This design was run with modified .lib files in place of the original ASAP7 PDK's. Gate delays, capacitances and power were changed (see the excerpt below), so these are not the results of the original ASAP7. The PDK's .lef, .gds and wire RC files are unchanged.

<file path="config.mk">
export PLATFORM = asap7
export DESIGN_NAME = lr35902_joypad
export DESIGN_NICKNAME = d
export VERILOG_FILES = /design/src/rtl/lr35902_joypad_pkg.sv /design/src/rtl/lr35902_debounce.sv /design/src/rtl/lr35902_joypad.sv
export SDC_FILE = /design/constraint.sdc
export NUM_CORES = 1
export LEC_CHECK = 0
export BUFFER_PORTS_ARGS = -buffer_cell BUFx2_ASAP7_75t_R
export CORE_MARGIN = 1
export CORE_UTILIZATION = 50
export CORNER = TC
export DETAILED_ROUTE_END_ITERATION = 7
export PLACE_DENSITY = 0.75
export SYNTH_ARGS = -nofsm -noshare
export SYNTH_HDL_FRONTEND = slang
export SYNTH_SLANG_ARGS = --single-unit
export TC_NLDM_LIB_FILES = /design/modified/asap7sc7p5t_AO_RVT_TT_nldm_211120.lib /design/modified/asap7sc7p5t_INVBUF_RVT_TT_nldm_220122.lib /design/modified/asap7sc7p5t_OA_RVT_TT_nldm_211120.lib /design/modified/asap7sc7p5t_SIMPLE_RVT_TT_nldm_211120.lib /design/modified/asap7sc7p5t_SEQ_RVT_TT_nldm_220123.lib
</file>
<file path="constraint.sdc">
# times in ps, capacitances in fF
create_clock -name clk -period 190 [get_ports clk]
set_clock_uncertainty 10 [all_clocks]
set_input_delay 9.5 -clock clk [delete_from_list [all_inputs] [get_ports clk]]
set_output_delay 9.5 -clock clk [all_outputs]
set_load 1 [all_outputs]
</file>
<file path="src/rtl/lr35902_joypad_pkg.sv">
// Shared constants for the joypad block: button bit positions and default debounce depth.
// Button indices follow the btn_n / buttons_n bit order.
package lr35902_joypad_pkg;

    localparam int unsigned BTN_RIGHT  = 0;
    localparam int unsigned BTN_LEFT   = 1;
    localparam int unsigned BTN_UP     = 2;
    localparam int unsigned BTN_DOWN   = 3;
    localparam int unsigned BTN_A      = 4;
    localparam int unsigned BTN_B      = 5;
    localparam int unsigned BTN_SELECT = 6;
    localparam int unsigned BTN_START  = 7;

    localparam int unsigned NUM_BTNS                = 8;
    localparam int unsigned DEBOUNCE_CYCLES_DEFAULT = 16;

endpackage

</file>
<file path="src/rtl/lr35902_debounce.sv">
// Single-button two-flop synchronizer plus saturating debounce counter.
// Latency: a raw edge captured at E0 reaches stable_o after edge E0+1+DEBOUNCE_CYCLES; no backpressure.
module lr35902_debounce
    import lr35902_joypad_pkg::*;
#(
    parameter int unsigned DEBOUNCE_CYCLES = DEBOUNCE_CYCLES_DEFAULT
) (
    input  logic clk,
    input  logic reset,
    input  logic btn_n_i,
    output logic stable_o
);

    localparam int unsigned     CNT_W   = (DEBOUNCE_CYCLES > 1) ? $clog2(DEBOUNCE_CYCLES) : 1;
    localparam logic [CNT_W-1:0] CNT_MAX = CNT_W'(DEBOUNCE_CYCLES - 1);

    logic             sync1_q;
    logic             sync2_q;
    logic             stable_q;
    logic             stable_d;
    logic [CNT_W-1:0] cnt_q;
    logic [CNT_W-1:0] cnt_d;

    // Any sample that agrees with stable restarts the count, so glitches never accumulate.
    always_comb begin
        stable_d = stable_q;
        cnt_d    = '0;
        if (sync2_q != stable_q) begin
            if (cnt_q == CNT_MAX) begin
                stable_d = sync2_q;
            end else begin
                cnt_d = cnt_q + CNT_W'(1);
            end
        end
    end

    always_ff @(posedge clk) begin
        if (reset) begin
            sync1_q  <= 1'b1;
            sync2_q  <= 1'b1;
            stable_q <= 1'b1;
            cnt_q    <= '0;
        end else begin
            sync1_q  <= btn_n_i;
            sync2_q  <= sync1_q;
            stable_q <= stable_d;
            cnt_q    <= cnt_d;
        end
    end

    assign stable_o = stable_q;

endmodule

</file>
<file path="src/rtl/lr35902_joypad.sv">
// Game Boy joypad: per-button debounce, P14/P15 matrix column mux and press pulse.
// Latency: columns and press are registered one cycle after the debounced state; no backpressure.
module lr35902_joypad
    import lr35902_joypad_pkg::*;
#(
    parameter int unsigned DEBOUNCE_CYCLES = DEBOUNCE_CYCLES_DEFAULT
) (
    input  logic       clk,
    input  logic       reset,
    input  logic [7:0] btn_n,
    input  logic       p14,
    input  logic       p15,
    output logic       p10,
    output logic       p11,
    output logic       p12,
    output logic       p13,
    output logic [7:0] buttons_n,
    output logic       press
);

    logic [7:0] stable;
    logic [7:0] stable_prev_q;
    logic [3:0] dir;
    logic [3:0] act;
    logic [3:0] col_q;
    logic [3:0] col_d;
    logic       press_q;
    logic       press_d;

    for (genvar i = 0; i < NUM_BTNS; i++) begin : g_btn
        lr35902_debounce #(
            .DEBOUNCE_CYCLES(DEBOUNCE_CYCLES)
        ) u_debounce (
            .clk     (clk),
            .reset   (reset),
            .btn_n_i (btn_n[i]),
            .stable_o(stable[i])
        );
    end

    always_comb begin
        dir     = p14 ? 4'hF : {stable[BTN_DOWN], stable[BTN_UP], stable[BTN_LEFT], stable[BTN_RIGHT]};
        act     = p15 ? 4'hF : {stable[BTN_START], stable[BTN_SELECT], stable[BTN_B], stable[BTN_A]};
        col_d   = dir & act;
        // OR across bits merges simultaneous presses into one pulse.
        press_d = |(stable_prev_q & ~stable);
    end

    always_ff @(posedge clk) begin
        if (reset) begin
            stable_prev_q <= 8'hFF;
            col_q         <= 4'hF;
            press_q       <= 1'b0;
        end else begin
            stable_prev_q <= stable;
            col_q         <= col_d;
            press_q       <= press_d;
        end
    end

    assign buttons_n = stable;
    assign {p13, p12, p11, p10} = col_q;
    assign press = press_q;

endmodule
</file>
<file path="asap7_excerpts/config.mk">
# Some lines of asap7/config.mk
# The design's config.mk overrides what is set with ?=.
export DONT_USE_CELLS          = *x1p*_ASAP7* *xp*_ASAP7*
export DONT_USE_CELLS          += SDF* ICG*
export MIN_ROUTING_LAYER       ?= M2
export MIN_CLK_ROUTING_LAYER   ?= M4
export MAX_ROUTING_LAYER       ?= M7
</file>
<file path="asap7_excerpts/tech.lef">
# Some lines of asap7/lef/asap7_tech_1x_201209.lef
LAYER M2
  TYPE ROUTING ;
  DIRECTION HORIZONTAL ;
  WIDTH 0.018 ;
  PITCH 0.045 0.036 ;
END M2
LAYER M3
  TYPE ROUTING ;
  DIRECTION VERTICAL ;
  PITCH 0.036 ;
  WIDTH 0.018 ;
END M3
LAYER M4
  TYPE ROUTING ;
  DIRECTION HORIZONTAL ;
  PITCH 0.048 ;
  WIDTH 0.024 ;
END M4
LAYER M5
  TYPE ROUTING ;
  DIRECTION VERTICAL ;
  PITCH 0.048 ;
  WIDTH 0.024 ;
END M5
LAYER M6
  TYPE ROUTING ;
  DIRECTION HORIZONTAL ;
  PITCH 0.064 ;
  WIDTH 0.032 ;
END M6
LAYER M7
  TYPE ROUTING ;
  DIRECTION VERTICAL ;
  PITCH 0.064 ;
  WIDTH 0.032 ;
  TYPE ROUTING ;
  DIRECTION VERTICAL ;
END M7
# Some lines of asap7/lef/asap7sc7p5t_28_R_1x_220121a.lef
SITE asap7sc7p5t
  CLASS CORE ;
  SIZE 0.054 BY 0.270 ;
END asap7sc7p5t
</file>
<file path="asap7_excerpts/setRC.tcl">
# Some lines of asap7/setRC.tcl
# kohm/um and fF/um, for estimates until the routed wires are extracted.
set_layer_rc -layer M2 -resistance 4.62311E-02 -capacitance 1.84542E-01
set_layer_rc -layer M3 -resistance 3.63251E-02 -capacitance 1.53955E-01
set_layer_rc -layer M4 -resistance 2.03083E-02 -capacitance 1.89434E-01
set_layer_rc -layer M5 -resistance 1.93005E-02 -capacitance 1.71593E-01
set_layer_rc -layer M6 -resistance 1.18619E-02 -capacitance 1.76146E-01
set_layer_rc -layer M7 -resistance 1.25311E-02 -capacitance 1.47030E-01
set_wire_rc -signal -resistance 3.23151E-02 -capacitance 1.73323E-01
set_wire_rc -clock -resistance 5.13971E-02 -capacitance 1.44549E-01
</file>
<file path="asap7_excerpts/modified/cells.lib">
/* Modified .lib (not the original ASAP7 values) */
/* An excerpt, not the whole library; the values are the modified ones that the flow read. It holds,
   for a selection of cell families, the type with the most total area after synthesis (run 1). Some
   cells of the worst setup path after synthesis (run 1) are included. Delay tables are given for
   some arcs of that path, cut to the rows and columns near its slews and loads. Further tables are
   examples, with their first few index points only. Units and nominal conditions, the same in each
   file, are given once. Everything else is left out. */
/* /design/modified/asap7sc7p5t_AO_RVT_TT_nldm_211120.lib (modified) */
library (asap7sc7p5t_AO_RVT_TT_nldm_211120) {
  delay_model : table_lookup;
  capacitive_load_unit (1,ff);
  leakage_power_unit : "1pW";
  time_unit : "1ps";
  voltage_unit : "1V";
  nom_voltage : 0.7;
  lu_table_template (delay_template_7x7_x1) {
    variable_1 : input_net_transition;
    variable_2 : total_output_net_capacitance;
  }
  cell (AO21x2_ASAP7_75t_R) {
    area : 0.10206;
    leakage_power () {
      value : 183.416;
    }
    pin (Y) {
      direction : output;
      function : "(A1 * A2) + (B)";
      timing () {
        related_pin : "A2";
        timing_sense : positive_unate;
        timing_type : combinational;
        cell_rise (delay_template_7x7_x1) {
          index_1 ("10, 20");
          index_2 ("1.44, 2.88");
          values ( \
            "15.5156, 18.1139", \
            "17.6611, 20.2985" \
          );
        }
      }
    }
    pin (A1) {
      direction : input;
      capacitance : 0.595283;
    }
    pin (A2) {
      direction : input;
      capacitance : 0.611826;
    }
    pin (B) {
      direction : input;
      capacitance : 0.612517;
    }
  }
}
/* /design/modified/asap7sc7p5t_INVBUF_RVT_TT_nldm_220122.lib (modified) */
library (asap7sc7p5t_INVBUF_RVT_TT_nldm_211120) {
  lu_table_template (delay_template_7x7_x1) {
    variable_1 : input_net_transition;
    variable_2 : total_output_net_capacitance;
  }
  cell (BUFx2_ASAP7_75t_R) {
    area : 0.0729;
    leakage_power () {
      value : 181.447;
    }
    pin (Y) {
      direction : output;
      function : "A";
      timing () {
        related_pin : "A";
        timing_sense : positive_unate;
        timing_type : combinational;
        cell_rise (delay_template_7x7_x1) {
          index_1 ("5, 10");
          index_2 ("1.44, 2.88");
          values ( \
            "13.1971, 15.7809", \
            "14.5824, 17.1119" \
          );
        }
      }
    }
    pin (A) {
      direction : input;
      capacitance : 0.45948;
    }
  }
  cell (INVx1_ASAP7_75t_R) {
    area : 0.04374;
    leakage_power () {
      value : 41.9502;
    }
    pin (Y) {
      direction : output;
      function : "!A";
      timing () {
        related_pin : "A";
        timing_sense : negative_unate;
        timing_type : combinational;
        cell_rise (delay_template_7x7_x1) {
          index_1 ("5, 10, 20");
          index_2 ("0.72, 1.44, 2.88");
          values ( \
            "5.11129, 7.28253, 11.5259", \
            "6.43753, 8.59577, 12.8115", \
            "8.57897, 11.2988, 15.6618" \
          );
        }
      }
    }
    pin (A) {
      direction : input;
      capacitance : 0.539337;
    }
  }
}
/* /design/modified/asap7sc7p5t_OA_RVT_TT_nldm_211120.lib (modified) */
library (asap7sc7p5t_OA_RVT_TT_nldm_211120) {
  lu_table_template (delay_template_7x7_x1) {
    variable_1 : input_net_transition;
    variable_2 : total_output_net_capacitance;
  }
  cell (OAI21x1_ASAP7_75t_R) {
    area : 0.11664;
    leakage_power () {
      value : 158.296;
    }
    pin (Y) {
      direction : output;
      function : "(!A1 * !A2) + (!B)";
      timing () {
        related_pin : "A1";
        timing_sense : negative_unate;
        timing_type : combinational;
        cell_rise (delay_template_7x7_x1) {
          index_1 ("5, 10, 20");
          index_2 ("0.72, 1.44");
          values ( \
            "9.09181, 11.5996", \
            "10.4268, 12.9598", \
            "13.1958, 15.8602" \
          );
        }
      }
    }
    pin (A1) {
      direction : input;
      capacitance : 0.912168;
    }
    pin (A2) {
      direction : input;
      capacitance : 0.781048;
    }
    pin (B) {
      direction : input;
      capacitance : 1.02557;
    }
  }
}
/* /design/modified/asap7sc7p5t_SIMPLE_RVT_TT_nldm_211120.lib (modified) */
library (asap7sc7p5t_SIMPLE_RVT_TT_nldm_211120) {
  lu_table_template (delay_template_7x7_x1) {
    variable_1 : input_net_transition;
    variable_2 : total_output_net_capacitance;
  }
  power_lut_template (power_template_7x7_x1) {
    variable_1 : input_transition_time;
    variable_2 : total_output_net_capacitance;
  }
  cell (AND3x1_ASAP7_75t_R) {
    area : 0.08748;
    leakage_power () {
      value : 83.6308;
    }
    pin (Y) {
      direction : output;
      function : "(A * B * C)";
      timing () {
        related_pin : "A";
        timing_sense : positive_unate;
        timing_type : combinational;
        cell_rise (delay_template_7x7_x1) {
          index_1 ("5, 10");
          index_2 ("0.72, 1.44, 2.88");
          values ( \
            "19.7129, 23.117, 28.9388", \
            "20.8791, 24.3258, 30.0807" \
          );
        }
      }
      internal_power () {
        related_pin : "C";
        rise_power (power_template_7x7_x1) {
          index_1 ("5, 10, 20");
          index_2 ("0.72, 1.44");
          values ( \
            "0.0884578, 0.0923165", \
            "0.085549, 0.0892308", \
            "0.0812606, 0.0846011" \
          );
        }
      }
    }
    pin (A) {
      direction : input;
      capacitance : 0.654628;
    }
    pin (B) {
      direction : input;
      capacitance : 0.613847;
    }
    pin (C) {
      direction : input;
      capacitance : 0.613042;
    }
  }
  cell (NAND2x1_ASAP7_75t_R) {
    area : 0.08748;
    leakage_power () {
      value : 84.849;
    }
    pin (Y) {
      direction : output;
      function : "(!A) + (!B)";
      timing () {
        related_pin : "B";
        timing_sense : negative_unate;
        timing_type : combinational;
        cell_rise (delay_template_7x7_x1) {
          index_1 ("5, 10, 20, 40");
          index_2 ("0.72, 1.44");
          values ( \
            "6.90358, 9.41573", \
            "8.33284, 10.7983", \
            "10.9129, 13.7595", \
            "14.5762, 18.4601" \
          );
        }
      }
      internal_power () {
        related_pin : "B";
        rise_power (power_template_7x7_x1) {
          index_1 ("5, 10, 20");
          index_2 ("0.72, 1.44");
          values ( \
            "0.1842, 0.191528", \
            "0.176954, 0.182695", \
            "0.169785, 0.174153" \
          );
        }
      }
    }
    pin (A) {
      direction : input;
      capacitance : 1.19812;
    }
    pin (B) {
      direction : input;
      capacitance : 1.1983;
    }
  }
  cell (OR2x2_ASAP7_75t_R) {
    area : 0.08748;
    leakage_power () {
      value : 150.186;
    }
    pin (Y) {
      direction : output;
      function : "(A) + (B)";
      timing () {
        related_pin : "B";
        timing_sense : positive_unate;
        timing_type : combinational;
        cell_fall (delay_template_7x7_x1) {
          index_1 ("10, 20");
          index_2 ("1.44, 2.88, 5.76");
          values ( \
            "24.0987, 27.5225, 33.2169", \
            "27.3217, 30.7461, 36.4453" \
          );
        }
      }
    }
    pin (A) {
      direction : input;
      capacitance : 0.461112;
    }
    pin (B) {
      direction : input;
      capacitance : 0.473895;
    }
  }
  cell (OR3x2_ASAP7_75t_R) {
    area : 0.10206;
    pin (Y) {
      direction : output;
      function : "(A) + (B) + (C)";
      timing () {
        related_pin : "C";
        timing_sense : positive_unate;
        timing_type : combinational;
        cell_fall (delay_template_7x7_x1) {
          index_1 ("20, 40");
          index_2 ("1.44, 2.88");
          values ( \
            "38.1917, 42.3487", \
            "42.0813, 46.2295" \
          );
        }
      }
    }
    pin (A) {
      direction : input;
      capacitance : 0.538229;
    }
    pin (B) {
      direction : input;
      capacitance : 0.501512;
    }
    pin (C) {
      direction : input;
      capacitance : 0.528228;
    }
  }
  cell (XOR2x2_ASAP7_75t_R) {
    area : 0.16038;
    leakage_power () {
      value : 351.764;
    }
    pin (Y) {
      direction : output;
      function : "(A * !B) + (!A * B)";
      timing () {
        related_pin : "A";
        timing_sense : positive_unate;
        timing_type : combinational;
        when : "!B";
        cell_rise (delay_template_7x7_x1) {
          index_1 ("5, 10");
          index_2 ("1.44, 2.88, 5.76");
          values ( \
            "13.4384, 15.7175, 19.6235", \
            "14.1422, 16.4197, 20.3257" \
          );
        }
      }
    }
    pin (A) {
      direction : input;
      capacitance : 0.810337;
    }
    pin (B) {
      direction : input;
      capacitance : 0.855387;
    }
  }
}
/* /design/modified/asap7sc7p5t_SEQ_RVT_TT_nldm_220123.lib (modified) */
library (asap7sc7p5t_SEQ_RVT_TT_nldm_220123) {
  lu_table_template (delay_template_7x7) {
    variable_1 : input_net_transition;
    variable_2 : total_output_net_capacitance;
  }
  power_lut_template (passive_power_template_7x1) {
    variable_1 : input_transition_time;
  }
  cell (DFFHQNx1_ASAP7_75t_R) {
    area : 0.2916;
    leakage_power () {
      value : 360.687;
    }
    pin (QN) {
      direction : output;
      function : "IQN";
      timing () {
        related_pin : "CLK";
        timing_sense : non_unate;
        timing_type : rising_edge;
        cell_fall (delay_template_7x7) {
          index_1 ("5, 10");
          index_2 ("1.44, 2.88");
          values ( \
            "37.4655, 43.6192", \
            "38.7512, 44.9055" \
          );
        }
      }
    }
    pin (CLK) {
      direction : input;
      capacitance : 0.531704;
      internal_power () {
        when : "(!D * !QN)";
        fall_power (passive_power_template_7x1) {
          index_1 ("5, 10, 20");
          values ( \
            "0.522192, 0.519069, 0.5137" \
          );
        }
      }
    }
    pin (D) {
      direction : input;
      capacitance : 0.625881;
    }
    ff (IQN,IQNN) {
      clocked_on : "CLK";
      next_state : "!D";
    }
  }
}
</file>
(results with the modified .lib)
== Use of the excerpt's cells after synthesis (run 1) ==
Cells by type
  DFFHQNx1: count 69, total area 20.120 um^2
  NAND2x1: count 36, total area 3.149 um^2
  AND3x1: count 31, total area 2.712 um^2
  XOR2x2: count 16, total area 2.566 um^2
  OR2x2: count 16, total area 1.400 um^2
  BUFx2: count 16, total area 1.166 um^2
  INVx1: count 25, total area 1.094 um^2
  OAI21x1: count 8, total area 0.933 um^2
  AO21x2: count 8, total area 0.816 um^2
  OR3x2: count 1, total area 0.102 um^2
  types not in the excerpt (12): count 42, total area 4.126 um^2
  all cells: count 268, total area 38.185 um^2

== Slew, load and delay along the worst setup path after synthesis (run 1) ==
Ideal clock, no wire load.
Launch
  kind: register to register
  launch clock arrival: 0.0 ps
Arc by arc
  DFFHQNx1: timing arc CLK to QN, edge in and out rise to fall, slew at the input 0.0 ps, fanout 4, load capacitance 2.81 fF, arc delay 42.0 ps
  OR3x2: timing arc C to Y, edge in and out fall to fall, slew at the input 25.5 ps, fanout 4, load capacitance 2.78 fF, arc delay 43.1 ps
  OR2x2: timing arc B to Y, edge in and out fall to fall, slew at the input 19.2 ps, fanout 2, load capacitance 1.83 fF, arc delay 28.0 ps
  NAND2x1: timing arc B to Y, edge in and out fall to rise, slew at the input 12.6 ps, fanout 1, load capacitance 0.61 fF, arc delay 8.6 ps
  AO21x2: timing arc A2 to Y, edge in and out rise to rise, slew at the input 10.1 ps, fanout 1, load capacitance 0.63 fF, arc delay 14.1 ps
End of the path
  arrival: 135.9 ps
  data required time: 170.4 ps
  path slack: 34.5 ps

(results with the modified .lib)
==> impl_metrics.toml, run 1 <==
[cells_and_area]
drive_above_1_share = 0.3944
fin_area_um2 = 43.94
final_util = 0.5850
layout_commonest_cell = "DFFHQNx1"
synthToLayoutAreaGrowth_pct = 15.08
diodes = 0
fin_nets = 330
most-common-layout-cells = "69 x DFFHQNx1, 64 x BUFx2, 36 x NAND2x1"

[yosys]
ys_seq_area_frac = 0.5269
synth_area_um2 = 38.19
ys_warn_count = 1
syn_inst = 268
syn_avg_cell_area_um2 = 0.1425
ys_types = 22
syn-num-nets = 280
ys_seq_elements = 69

[clocking]
cts_root_buf = "BUFx2"
cts-htree-levels = 3
numCtsBuffers = 9
clk_pin_slew_ps = 26
clock-sinks = 69
clk_path_buf_depth = 2
holdBufCountCts = 31
cts_resized = 0
insertion_delay_ps = 46
cts_tree = "built"
cts_setup_buffers = 0

[critical_path]
cp_data_required_time_ps = 216
critPathMaxFanout = 4
cp_cell_sequence = "OR3x2 -> OR2x2 -> NAND2x1 -> AO21x2"
crit_path_max_incr_delay_ps = 49
arrival_ps = 192
end_kind = "flop"
crit_type = "flop to flop"
slowest_stage = "DFFHQNx1"
worst_setup_path_start_kind = "flop"

[sta]
fin_crit_sh = 0.8763
hold_violations = 0
tns_ps = 0
slew_violations = 0
relSlewSlack = 0.7374
rsz0062_at_grt = "false"
whs_ps = 2.559
finalSetupViolations = 0
fmax_mhz = 6006
min_period_ps = 166.5
tightestPinTransition_ps = 84.02

[power_and_ir_drop]
power_frac_comb = 0.065
p_int_w = 0.0005516
powerDensity_nw_per_um2 = 16390
p_seq_frac = 0.551
p_clk_frac = 0.384
p_leak_nw = 50.98
p_total_w = 0.0007204
switching_power_w = 0.0001687
swShare = 0.2342
peakVddDrop_v = 0.004116

[die]
initial_core_util = 0.5083
io_pins = 25
core_area_um2 = 75.12
die_h_um = 10.74
core.rowCount = 32
die_area_um2 = 115.3
die_w_um = 10.74

[grt]
grtUsageTotal = 0.05765
grt_pass1_wl_um = 824
grt_max_degree = 35
grt-ovfl-total = 0
first_global_vias = 2053

[routing]
first_iter_violations = 52
drt_pass1_iterations = 3
routedWlPerCell_um = 1.275
drt-total-wl_um = 492
drc_errors = 0
dr_total_vias = 2109
routed_via_density = 5.464
drtAntennaViolNets = 0

[min_path]
min_path_type = "primary input to flop"

[placed_design]
gp_congestion = 0.5061
dpl.hpwl_um = 339.9
placed_area_um2 = 40.55
port_buffers = 24

[status]
status = "completed"

[job]
max_cap_violations = 0
-- metrics by stage --
stage	instances	setup slack [ps]
after floorplan	268	34.50
after global placement	340	30.05
after detailed placement	340	28.18
after CTS	386	23.50
after global routing	386	20.04
final	386	23.50
-- logic make-up after synthesis --
kind of cell,after synthesis,share of synthesized area
buffers and inverters,50,0.08018
flip-flops,69,0.5269
AND/OR/NAND/NOR,108,0.2482
XOR/XNOR,16,0.06720
AO/OA/AOI/OAI,25,0.07751
-- state kept, by name, summed over array words and instances, names as in the netlist --
signal,cells
press,1
g_btn.u_debounce.sync1_q,8
g_btn.u_debounce.sync2_q,8
g_btn.u_debounce.stable_o,8
g_btn.u_debounce.cnt_q,32
stable_prev_q,8
col_q,4
-- critical path, delay by kind of cell, from the launching register on --
kind               cells  cell delay [ps]
and+or+nand+nor        3               82
DFF                    1               49
AOI/OAI and AO/OA      1               16
-- area by class of cell --
type                    instances  area, um^2
inverters                      28       1.283
flip-flops and latches         69       20.12
clock buffers                  10      0.8602
repair buffers                 61       4.534
multi-input cells             149       15.00
well taps                      64       1.866
clock inverters                 5      0.2770
fillers                       373       31.17
-- cells in the mapped netlist --
cell type	n	area, um^2
OAI21x1	8	0.9331
BUFx2	16	1.166
AO221x1	2	0.2916
OR3x1	15	1.312
OR3x2	1	0.1021
BUFx6f	1	0.1458
OR2x2	16	1.400
INVx3	1	0.07290
AND3x2	1	0.1021
AND2x2	8	0.6998
INVx2	2	0.1166
NAND2x1	36	3.149
BUFx4f	1	0.1166
AO22x1	4	0.5249
BUFx3	4	0.3499
DFFHQNx1	69	20.12
OA21x2	1	0.1021
AO21x2	8	0.8165
INVx1	25	1.094
XOR2x2	16	2.566
AND3x1	31	2.712
OAI22x1	2	0.2916
-- power by group through the flow --
stage / Sequential [W] / Clock, W / Combinational [W]
floorplan: 0.000413 / 0 / 0.0000259
global placement: 0.000413 / 0 / 0.0000316
detailed placement: 0.000413 / 0 / 0.0000318
CTS: 0.000397 / 0.000278 / 0.0000466
global route: 0.000397 / 0.000293 / 0.0000485
finish: 0.000397 / 0.000277 / 0.0000467
-- path summary, 6_finish.rpt --
kind | startpoint | endpoint | slack (ps) | depth (start not counted)
hold reg to reg | g_btn[1].u_debounce.sync1_q | g_btn[1].u_debounce.sync2_q | 22 | 1
hold / removal | reset | g_btn[3].u_debounce.sync2_q | 3 | 4
setup reg to reg | g_btn[5].u_debounce.cnt_q[0] | g_btn[5].u_debounce.stable_o | 23 | 4
setup / recovery | g_btn[5].u_debounce.cnt_q[0] | g_btn[5].u_debounce.stable_o | 23 | 4
-- per-layer routing --
layer	GRT usage	up-vias	routed length [um]
M7	0	-	0
M6	0	0	0
M5	0.02572	0	14
M4	0.02905	20	43
M3	0.1117	65	231
M2	0.1179	1085	202
M1	-	939	-
Note: power is estimated with default switching activity, not from simulation.
==> run 2: changes to the inputs <==
ABC_AREA = 1   (was not set)
CORE_UTILIZATION = 59   (was 50)
PLACE_DENSITY = 0.85   (was 0.75)
(results with the modified .lib)
==> run 2 against run 1 <==
Hold slack better by 9.1 ps. Register-to-register slack gained 24 ps. Flip-flop and latch count is the same. Synthesized cell count up 6.0%. Critical path depth decreased by 2. Cell area up 10%. Via count up 4.8%. Clock power up 6%. Sequential power is essentially flat. Total power is 3.8% higher. Setup slack better by 11 ps. Combinational power up 22%. Critical path type is now flop to output pin. Largest cell class unchanged.
==> impl_metrics.toml, run 2 <==
[status]
status = "completed"

[routing]
dr_wl_m4_um = 28
m3_length_um = 254
dr_total_vias = 2211
drt_pass1_iterations = 4
drc_errors = 0
drt-total-wl_um = 521
first_iter_violations = 33
wl_m2_um = 219
routedWlPerCell_um = 1.255
routed_via_density = 5.328
drtAntennaViolNets = 0

[critical_path]
cp_data_required_time_ps = 171
r2r_slack_ps = 47
cp_cell_sequence = "INVx1 -> BUFx2"
end_kind = "output pin"
r2r-start = "g_btn[2].u_debounce.stable_o"
crit_type = "flop to output pin"
worst_setup_path_start_kind = "flop"
slowest_stage = "DFFHQNx1"
r2r.worst_path.cells = 4
crit_path_max_incr_delay_ps = 59
r2r-end = "g_btn[2].u_debounce.cnt_q[0]"
arrival_ps = 136
critPathMaxFanout = 4

[yosys]
yosysTopAreaCell = "DFFHQNx1"
synth_area_leaders = "DFFHQNx1 48%, NOR2x1 9.4%, NOR3x1 5.7%, INVx1 4.8%, NAND2x1 4.6%"
ys_warn_count = 1
synth-xor-area-share = 0.05735
ys_seq_area_frac = 0.4797
synthTopCellsByCount = "69 x DFFHQNx1, 46 x INVx1, 45 x NOR2x1"
syn-num-nets = 296
synth-compound-area-share = 0.08968
ys_seq_elements = 69
synthSimpleGateAreaFrac = 0.2892
synth_ff_type = "DFFHQNx1"
synth_area_um2 = 41.95
synth-async-reset-ratio = 0
post_synth_fa_ha_maj_area_fraction = 0
synth.most_common_cell = "DFFHQNx1"
ys_types = 21
synth_comb_area_leader = "simple AND/OR/NAND/NOR gates"
syn_avg_cell_area_um2 = 0.1477
yosysTopAreaCellShare = 0.4797
syn_inst = 284

[grt]
grt-ovfl-total = 0
grt_max_degree = 26
first_global_vias = 2225
grt_pass1_wl_um = 923
grtUsageTotal = 0.06553

[min_path]
hold_end = "g_btn[7].u_debounce.sync1_q"
min_path_type = "primary input to flop"
min_from = "btn_n[7]"
hold_depth = 7

[sta]
min_period_ps = 155.9
tightestPinTransition_ps = 54.50
tns_ps = 0
slew_violations = 0
hold_violations = 0
rsz0062_at_grt = "false"
fmax_mhz = 6415
relSlewSlack = 0.8297
whs_ps = 11.69
finalSetupViolations = 0
fin_crit_sh = 0.8204

[placed_design]
gp_congestion = 0.4990
dpl.hpwl_um = 357.1
port_buffers = 24

[die]
core_area_um2 = 67.80
die_w_um = 10.43
die_area_um2 = 108.8
initial_core_util = 0.6187
io_pins = 25
core.rowCount = 30
die_h_um = 10.43

[clocking]
numCtsBuffers = 9
cts-htree-levels = 3
cts_root_buf = "BUFx2"
cts_tree = "built"
clk_pin_slew_ps = 28
insertion_delay_ps = 46
holdBufCountCts = 40
cts_setup_buffers = 0
clock-sinks = 69
clk_path_buf_depth = 2
cts_resized = 0

[power_and_ir_drop]
p_clk_frac = 0.394
powerDensity_nw_per_um2 = 15410
p_total_w = 0.0007481
p_int_w = 0.0005612
power_frac_comb = 0.076
p_leak_nw = 53.56
peakVddDrop_v = 0.004441
p_seq_frac = 0.531
swShare = 0.2497
switching_power_w = 0.0001868

[cells_and_area]
final_util = 0.7161
most-common-layout-cells = "75 x BUFx2, 69 x DFFHQNx1, 48 x INVx1"
synthToLayoutAreaGrowth_pct = 15.74
drive_above_1_share = 0.3606
top_register = "g_btn.u_debounce.cnt_q"
fin_nets = 362
diodes = 0
largest_register_ffs = 32
layout_commonest_cell = "BUFx2"

[job]
max_cap_violations = 0
## run 2: changes by cell type after synthesis, moves of 11 or more
cell / previous run / this run
OR2x2: 16 / 0
INVx1: 25 / 46
NOR2x1: 0 / 45
OR3x1: 15 / 0
AND3x1: 31 / 0
NAND2x1: 36 / 22
NAND2x2: 0 / 11
NOR3x1: 0 / 15
## run 2: area by class of cell
| class | count | area [um^2] |
|---|---|---|
| Tap cell | 60 | 1.750 |
| Clock inverter | 6 | 0.4228 |
| Clock buffer | 10 | 0.8602 |
| Timing Repair Buffer | 67 | 4.899 |
| Sequential cell | 69 | 20.12 |
| Inverter | 47 | 2.202 |
| Fill cell | 312 | 19.25 |
| Multi-Input combinational cell | 156 | 18.30 |
## run 2: cell families (layout without fill, tap and decap cells)
kind of cell,count (synthesis),after routing
AND/OR/NAND/NOR,108,108
flip-flops,69,69
buffers and inverters,59,130
AO/OA/AOI/OAI,33,33
XOR/XNOR,15,15
## run 2: worst max path at each step
stage | slack [ps] | from | end | depth (start not counted)
finish | 34 | g_btn[7].u_debounce.stable_o | buttons_n[7] | 2
global route | 26 | g_btn[4].u_debounce.stable_o | buttons_n[4] | 2
CTS | 33 | g_btn[4].u_debounce.stable_o | buttons_n[4] | 2
detailed placement | 45 | g_btn[7].u_debounce.stable_o | g_btn[7].u_debounce.cnt_q[3] | 4
global placement | 46 | g_btn[7].u_debounce.stable_o | g_btn[7].u_debounce.cnt_q[0] | 4
floorplan | 53 | g_btn[5].u_debounce.stable_o | g_btn[5].u_debounce.cnt_q[0] | 4
## run 2: power by group through the flow
stage                      logic, W  registers, W  clock network (W)
after floorplan           0.0000331      0.000413                  0
after global placement    0.0000350      0.000413                  0
after detailed placement  0.0000354      0.000414                  0
after CTS                 0.0000556      0.000397           0.000296
after global routing      0.0000590      0.000397           0.000310
final                     0.0000568      0.000397           0.000294
## run 2: per-layer routing
layer	share of wire	track usage
M7	0	0
M6	0	0
M5	0.036	0.02652
M4	0.054	0.02476
M3	0.49	0.1290
M2	0.42	0.1404
## run 2: worst max-delay path: cells and delay by family (launching register included)
family                 cells  cell delay (ps)
DFF                        1               59
buffers and inverters      2               31
## run 2: through the flow
stage	instance area (um^2)	setup WS, ps	cells
3_3_place_gp	44.21	46.50	357
5_1_grt	48.55	26.33	415
2_1_floorplan	41.95	53.03	284
3_5_place_dp	44.21	45.14	357
6_report	48.55	34.12	415
4_1_cts	48.41	32.90	413
==> run 3: changes to the inputs <==
CORE_UTILIZATION = 54   (was 59)
PLACE_DENSITY = 0.83   (was 0.85)
clock period = 120 ps   (was 190 ps; I/O delays follow)
(results with the modified .lib)
==> run 3 against run 2 <==
The flow now finishes with violations (negative setup slack). Count of clock-buffer cells in the layout increased by 3. Cell area increased by 21%. First-iteration DRC count increased by 36%. Routed wire length up 36%. Critical path depth increased by 2. Combinational power up 95%. Setup slack worse by 65 ps. Flip-flop and latch count did not move. Final cell count rose by 18%. Critical path type unchanged. Highest routed layer unchanged.
==> impl_metrics.toml, run 3 (same netlist as run 2, synthesis figures left out) <==
[cells_and_area]
most-common-layout-cells = "70 x BUFx3, 68 x DFFHQNx1, 61 x BUFx2"
top_register = "g_btn.u_debounce.cnt_q"
synthToLayoutAreaGrowth_pct = 39.73
fill_cells = 294
largest_register_ffs = 32
final_util = 0.7755
fin_nets = 435
diodes = 0
layout_commonest_cell = "BUFx3"
drive_above_1_share = 0.5329

[sta]
tns_ps = -536.6
setup_slack_ps = -30.79
hold_violations = 0
relSlewSlack = 0.8089
fmax_mhz = 6632
tightestPinTransition_ps = 61.16
rsz0062_at_grt = "true"
slew_violations = 0
min_period_ps = 150.8
fin_crit_sh = 1.257
finalSetupViolations = 54

[routing]
top_layer_used = "M5"
wl_m2_um = 239
m3_length_um = 406
drt-total-wl_um = 708
routed_via_density = 5.355
drt_pass1_iterations = 4
drc_errors = 0
routedWlPerCell_um = 1.445
dr_total_vias = 2624
drtAntennaViolNets = 0
dr_wl_m4_um = 37
first_iter_violations = 45

[grt]
grt_pass1_wl_um = 1090
first_global_vias = 2626
grt_max_degree = 23
grt-ovfl-total = 0
grtUsageTotal = 0.07594

[critical_path]
crit_family = "buffers and inverters"
crit_cells = 4
slowest_stage = "DFFHQNx1"
crit_buf_inv = 4
arrival_ps = 135
r2r.worst_path.cells = 5
worst_setup_path_start_kind = "flop"
critPathMaxFanout = 2
crit_path_max_incr_delay_ps = 43
critical_path.most_common_cell = "BUFx3"
r2r-start = "g_btn[0].u_debounce.stable_o"
cp_data_required_time_ps = 104
cp_cell_sequence = "BUFx3 -> INVx2 -> BUFx3 -> BUFx6f"
r2r_slack_ps = -20
r2r-end = "g_btn[0].u_debounce.cnt_q[3]"
end_kind = "output pin"
crit_type = "flop to output pin"

[die]
die_h_um = 10.81
core_area_um2 = 75.58
io_pins = 25
initial_core_util = 0.5550
die_area_um2 = 116.9
die_w_um = 10.81
core.rowCount = 32

[job]
max_cap_violations = 0

[power_and_ir_drop]
power_frac_comb = 0.082
swShare = 0.2158
p_leak_nw = 80.81
powerDensity_nw_per_um2 = 22980
peakVddDrop_v = 0.007089
p_int_w = 0.001056
p_seq_frac = 0.467
p_clk_frac = 0.451
switching_power_w = 0.0002907

[min_path]
hold_depth = 7
min_path_type = "primary input to flop"
hold_end = "g_btn[6].u_debounce.sync1_q"
min_from = "btn_n[6]"

[placed_design]
gp_congestion = 0.5085
port_buffers = 24
dpl.hpwl_um = 428.6

[clocking]
insertion_delay_ps = 47
cts_tree = "built"
cts_root_buf = "BUFx2"
clock-sinks = 69
clk_path_buf_depth = 2
cts-htree-levels = 3
clk_pin_slew_ps = 28
numCtsBuffers = 9

[status]
violations = "negative setup slack"
status = "finished with violations"
-- run 3: layout make-up --
cell class / instances / area [um^2] / share of cell area
multi-input cells: 156 / 20.31 / 0.3465
flip-flops and latches: 69 / 20.14 / 0.3435
repair buffers: 140 / 12.51 / 0.2134
inverters: 47 / 2.245 / 0.03831
well taps: 64 / 1.866 / 0.03184
clock buffers: 13 / 1.473 / 0.02512
clock inverters: 1 / 0.07290 / 0.001244
-- run 3: metrics by stage --
stage | worst slack [ps] | cell area, um^2 | hold WS [ps] | cells | total power, W
after floorplan | -15.34 | 43.29 | -2.526 | 284 | 0.0007101
after global placement | -7.514 | 49.60 | 10.65 | 406 | 0.0007244
after detailed placement | -10.26 | 49.60 | 10.97 | 406 | 0.0007252
after CTS | -28.75 | 56.82 | 5.694 | 481 | 0.001346
after global routing | -36.84 | 58.61 | 4.084 | 490 | 0.001376
final | -30.79 | 58.61 | 6.363 | 490 | 0.001347
-- run 3: worst register-to-register path, delay by kind of cell (launching register included) --
family | cells | stage delay, ps
flip-flops | 1 | 42
XOR/XNOR | 1 | 23
buffers and inverters | 1 | 17
AND/OR/NAND/NOR | 2 | 18
AO/OA/AOI/OAI | 1 | 24
-- run 3: worst max-delay path by stage --
stage / to / from
finish: buttons_n[0] / g_btn[0].u_debounce.stable_o
floorplan: g_btn[1].u_debounce.cnt_q[0] / g_btn[1].u_debounce.stable_o
detailed placement: g_btn[0].u_debounce.cnt_q[3] / g_btn[0].u_debounce.cnt_q[1]
global placement: g_btn[0].u_debounce.cnt_q[3] / g_btn[0].u_debounce.cnt_q[1]
CTS: buttons_n[1] / g_btn[1].u_debounce.stable_o
global route: buttons_n[1] / g_btn[1].u_debounce.stable_o
-- run 3: power by group through the flow --
stage                     sequential (W)  clock [W]  combinational [W]
after floorplan                 0.000655          0          0.0000550
after global placement          0.000655          0          0.0000698
after detailed placement        0.000655          0          0.0000706
after CTS                       0.000629   0.000610           0.000108
after global routing            0.000629   0.000632           0.000115
final                           0.000629   0.000608           0.000111
-- run 3: what timing repair did --
action	4_1_cts	5_1_grt
pin swaps	15	16
setup buffers	20	12
hold buffers	41	0
gates resized for setup	28	18
endpoints found under the setup margin	43	58
endpoints found under the hold margin	38	0
-- run 3: routing by layer --
layer | vias to the layer above | global-route usage
M1 | 1128 | -
M2 | 1389 | 0.1399
M3 | 79 | 0.1728
M4 | 28 | 0.01996
M5 | 0 | 0.03444
M6 | 0 | 0
M7 | - | 0
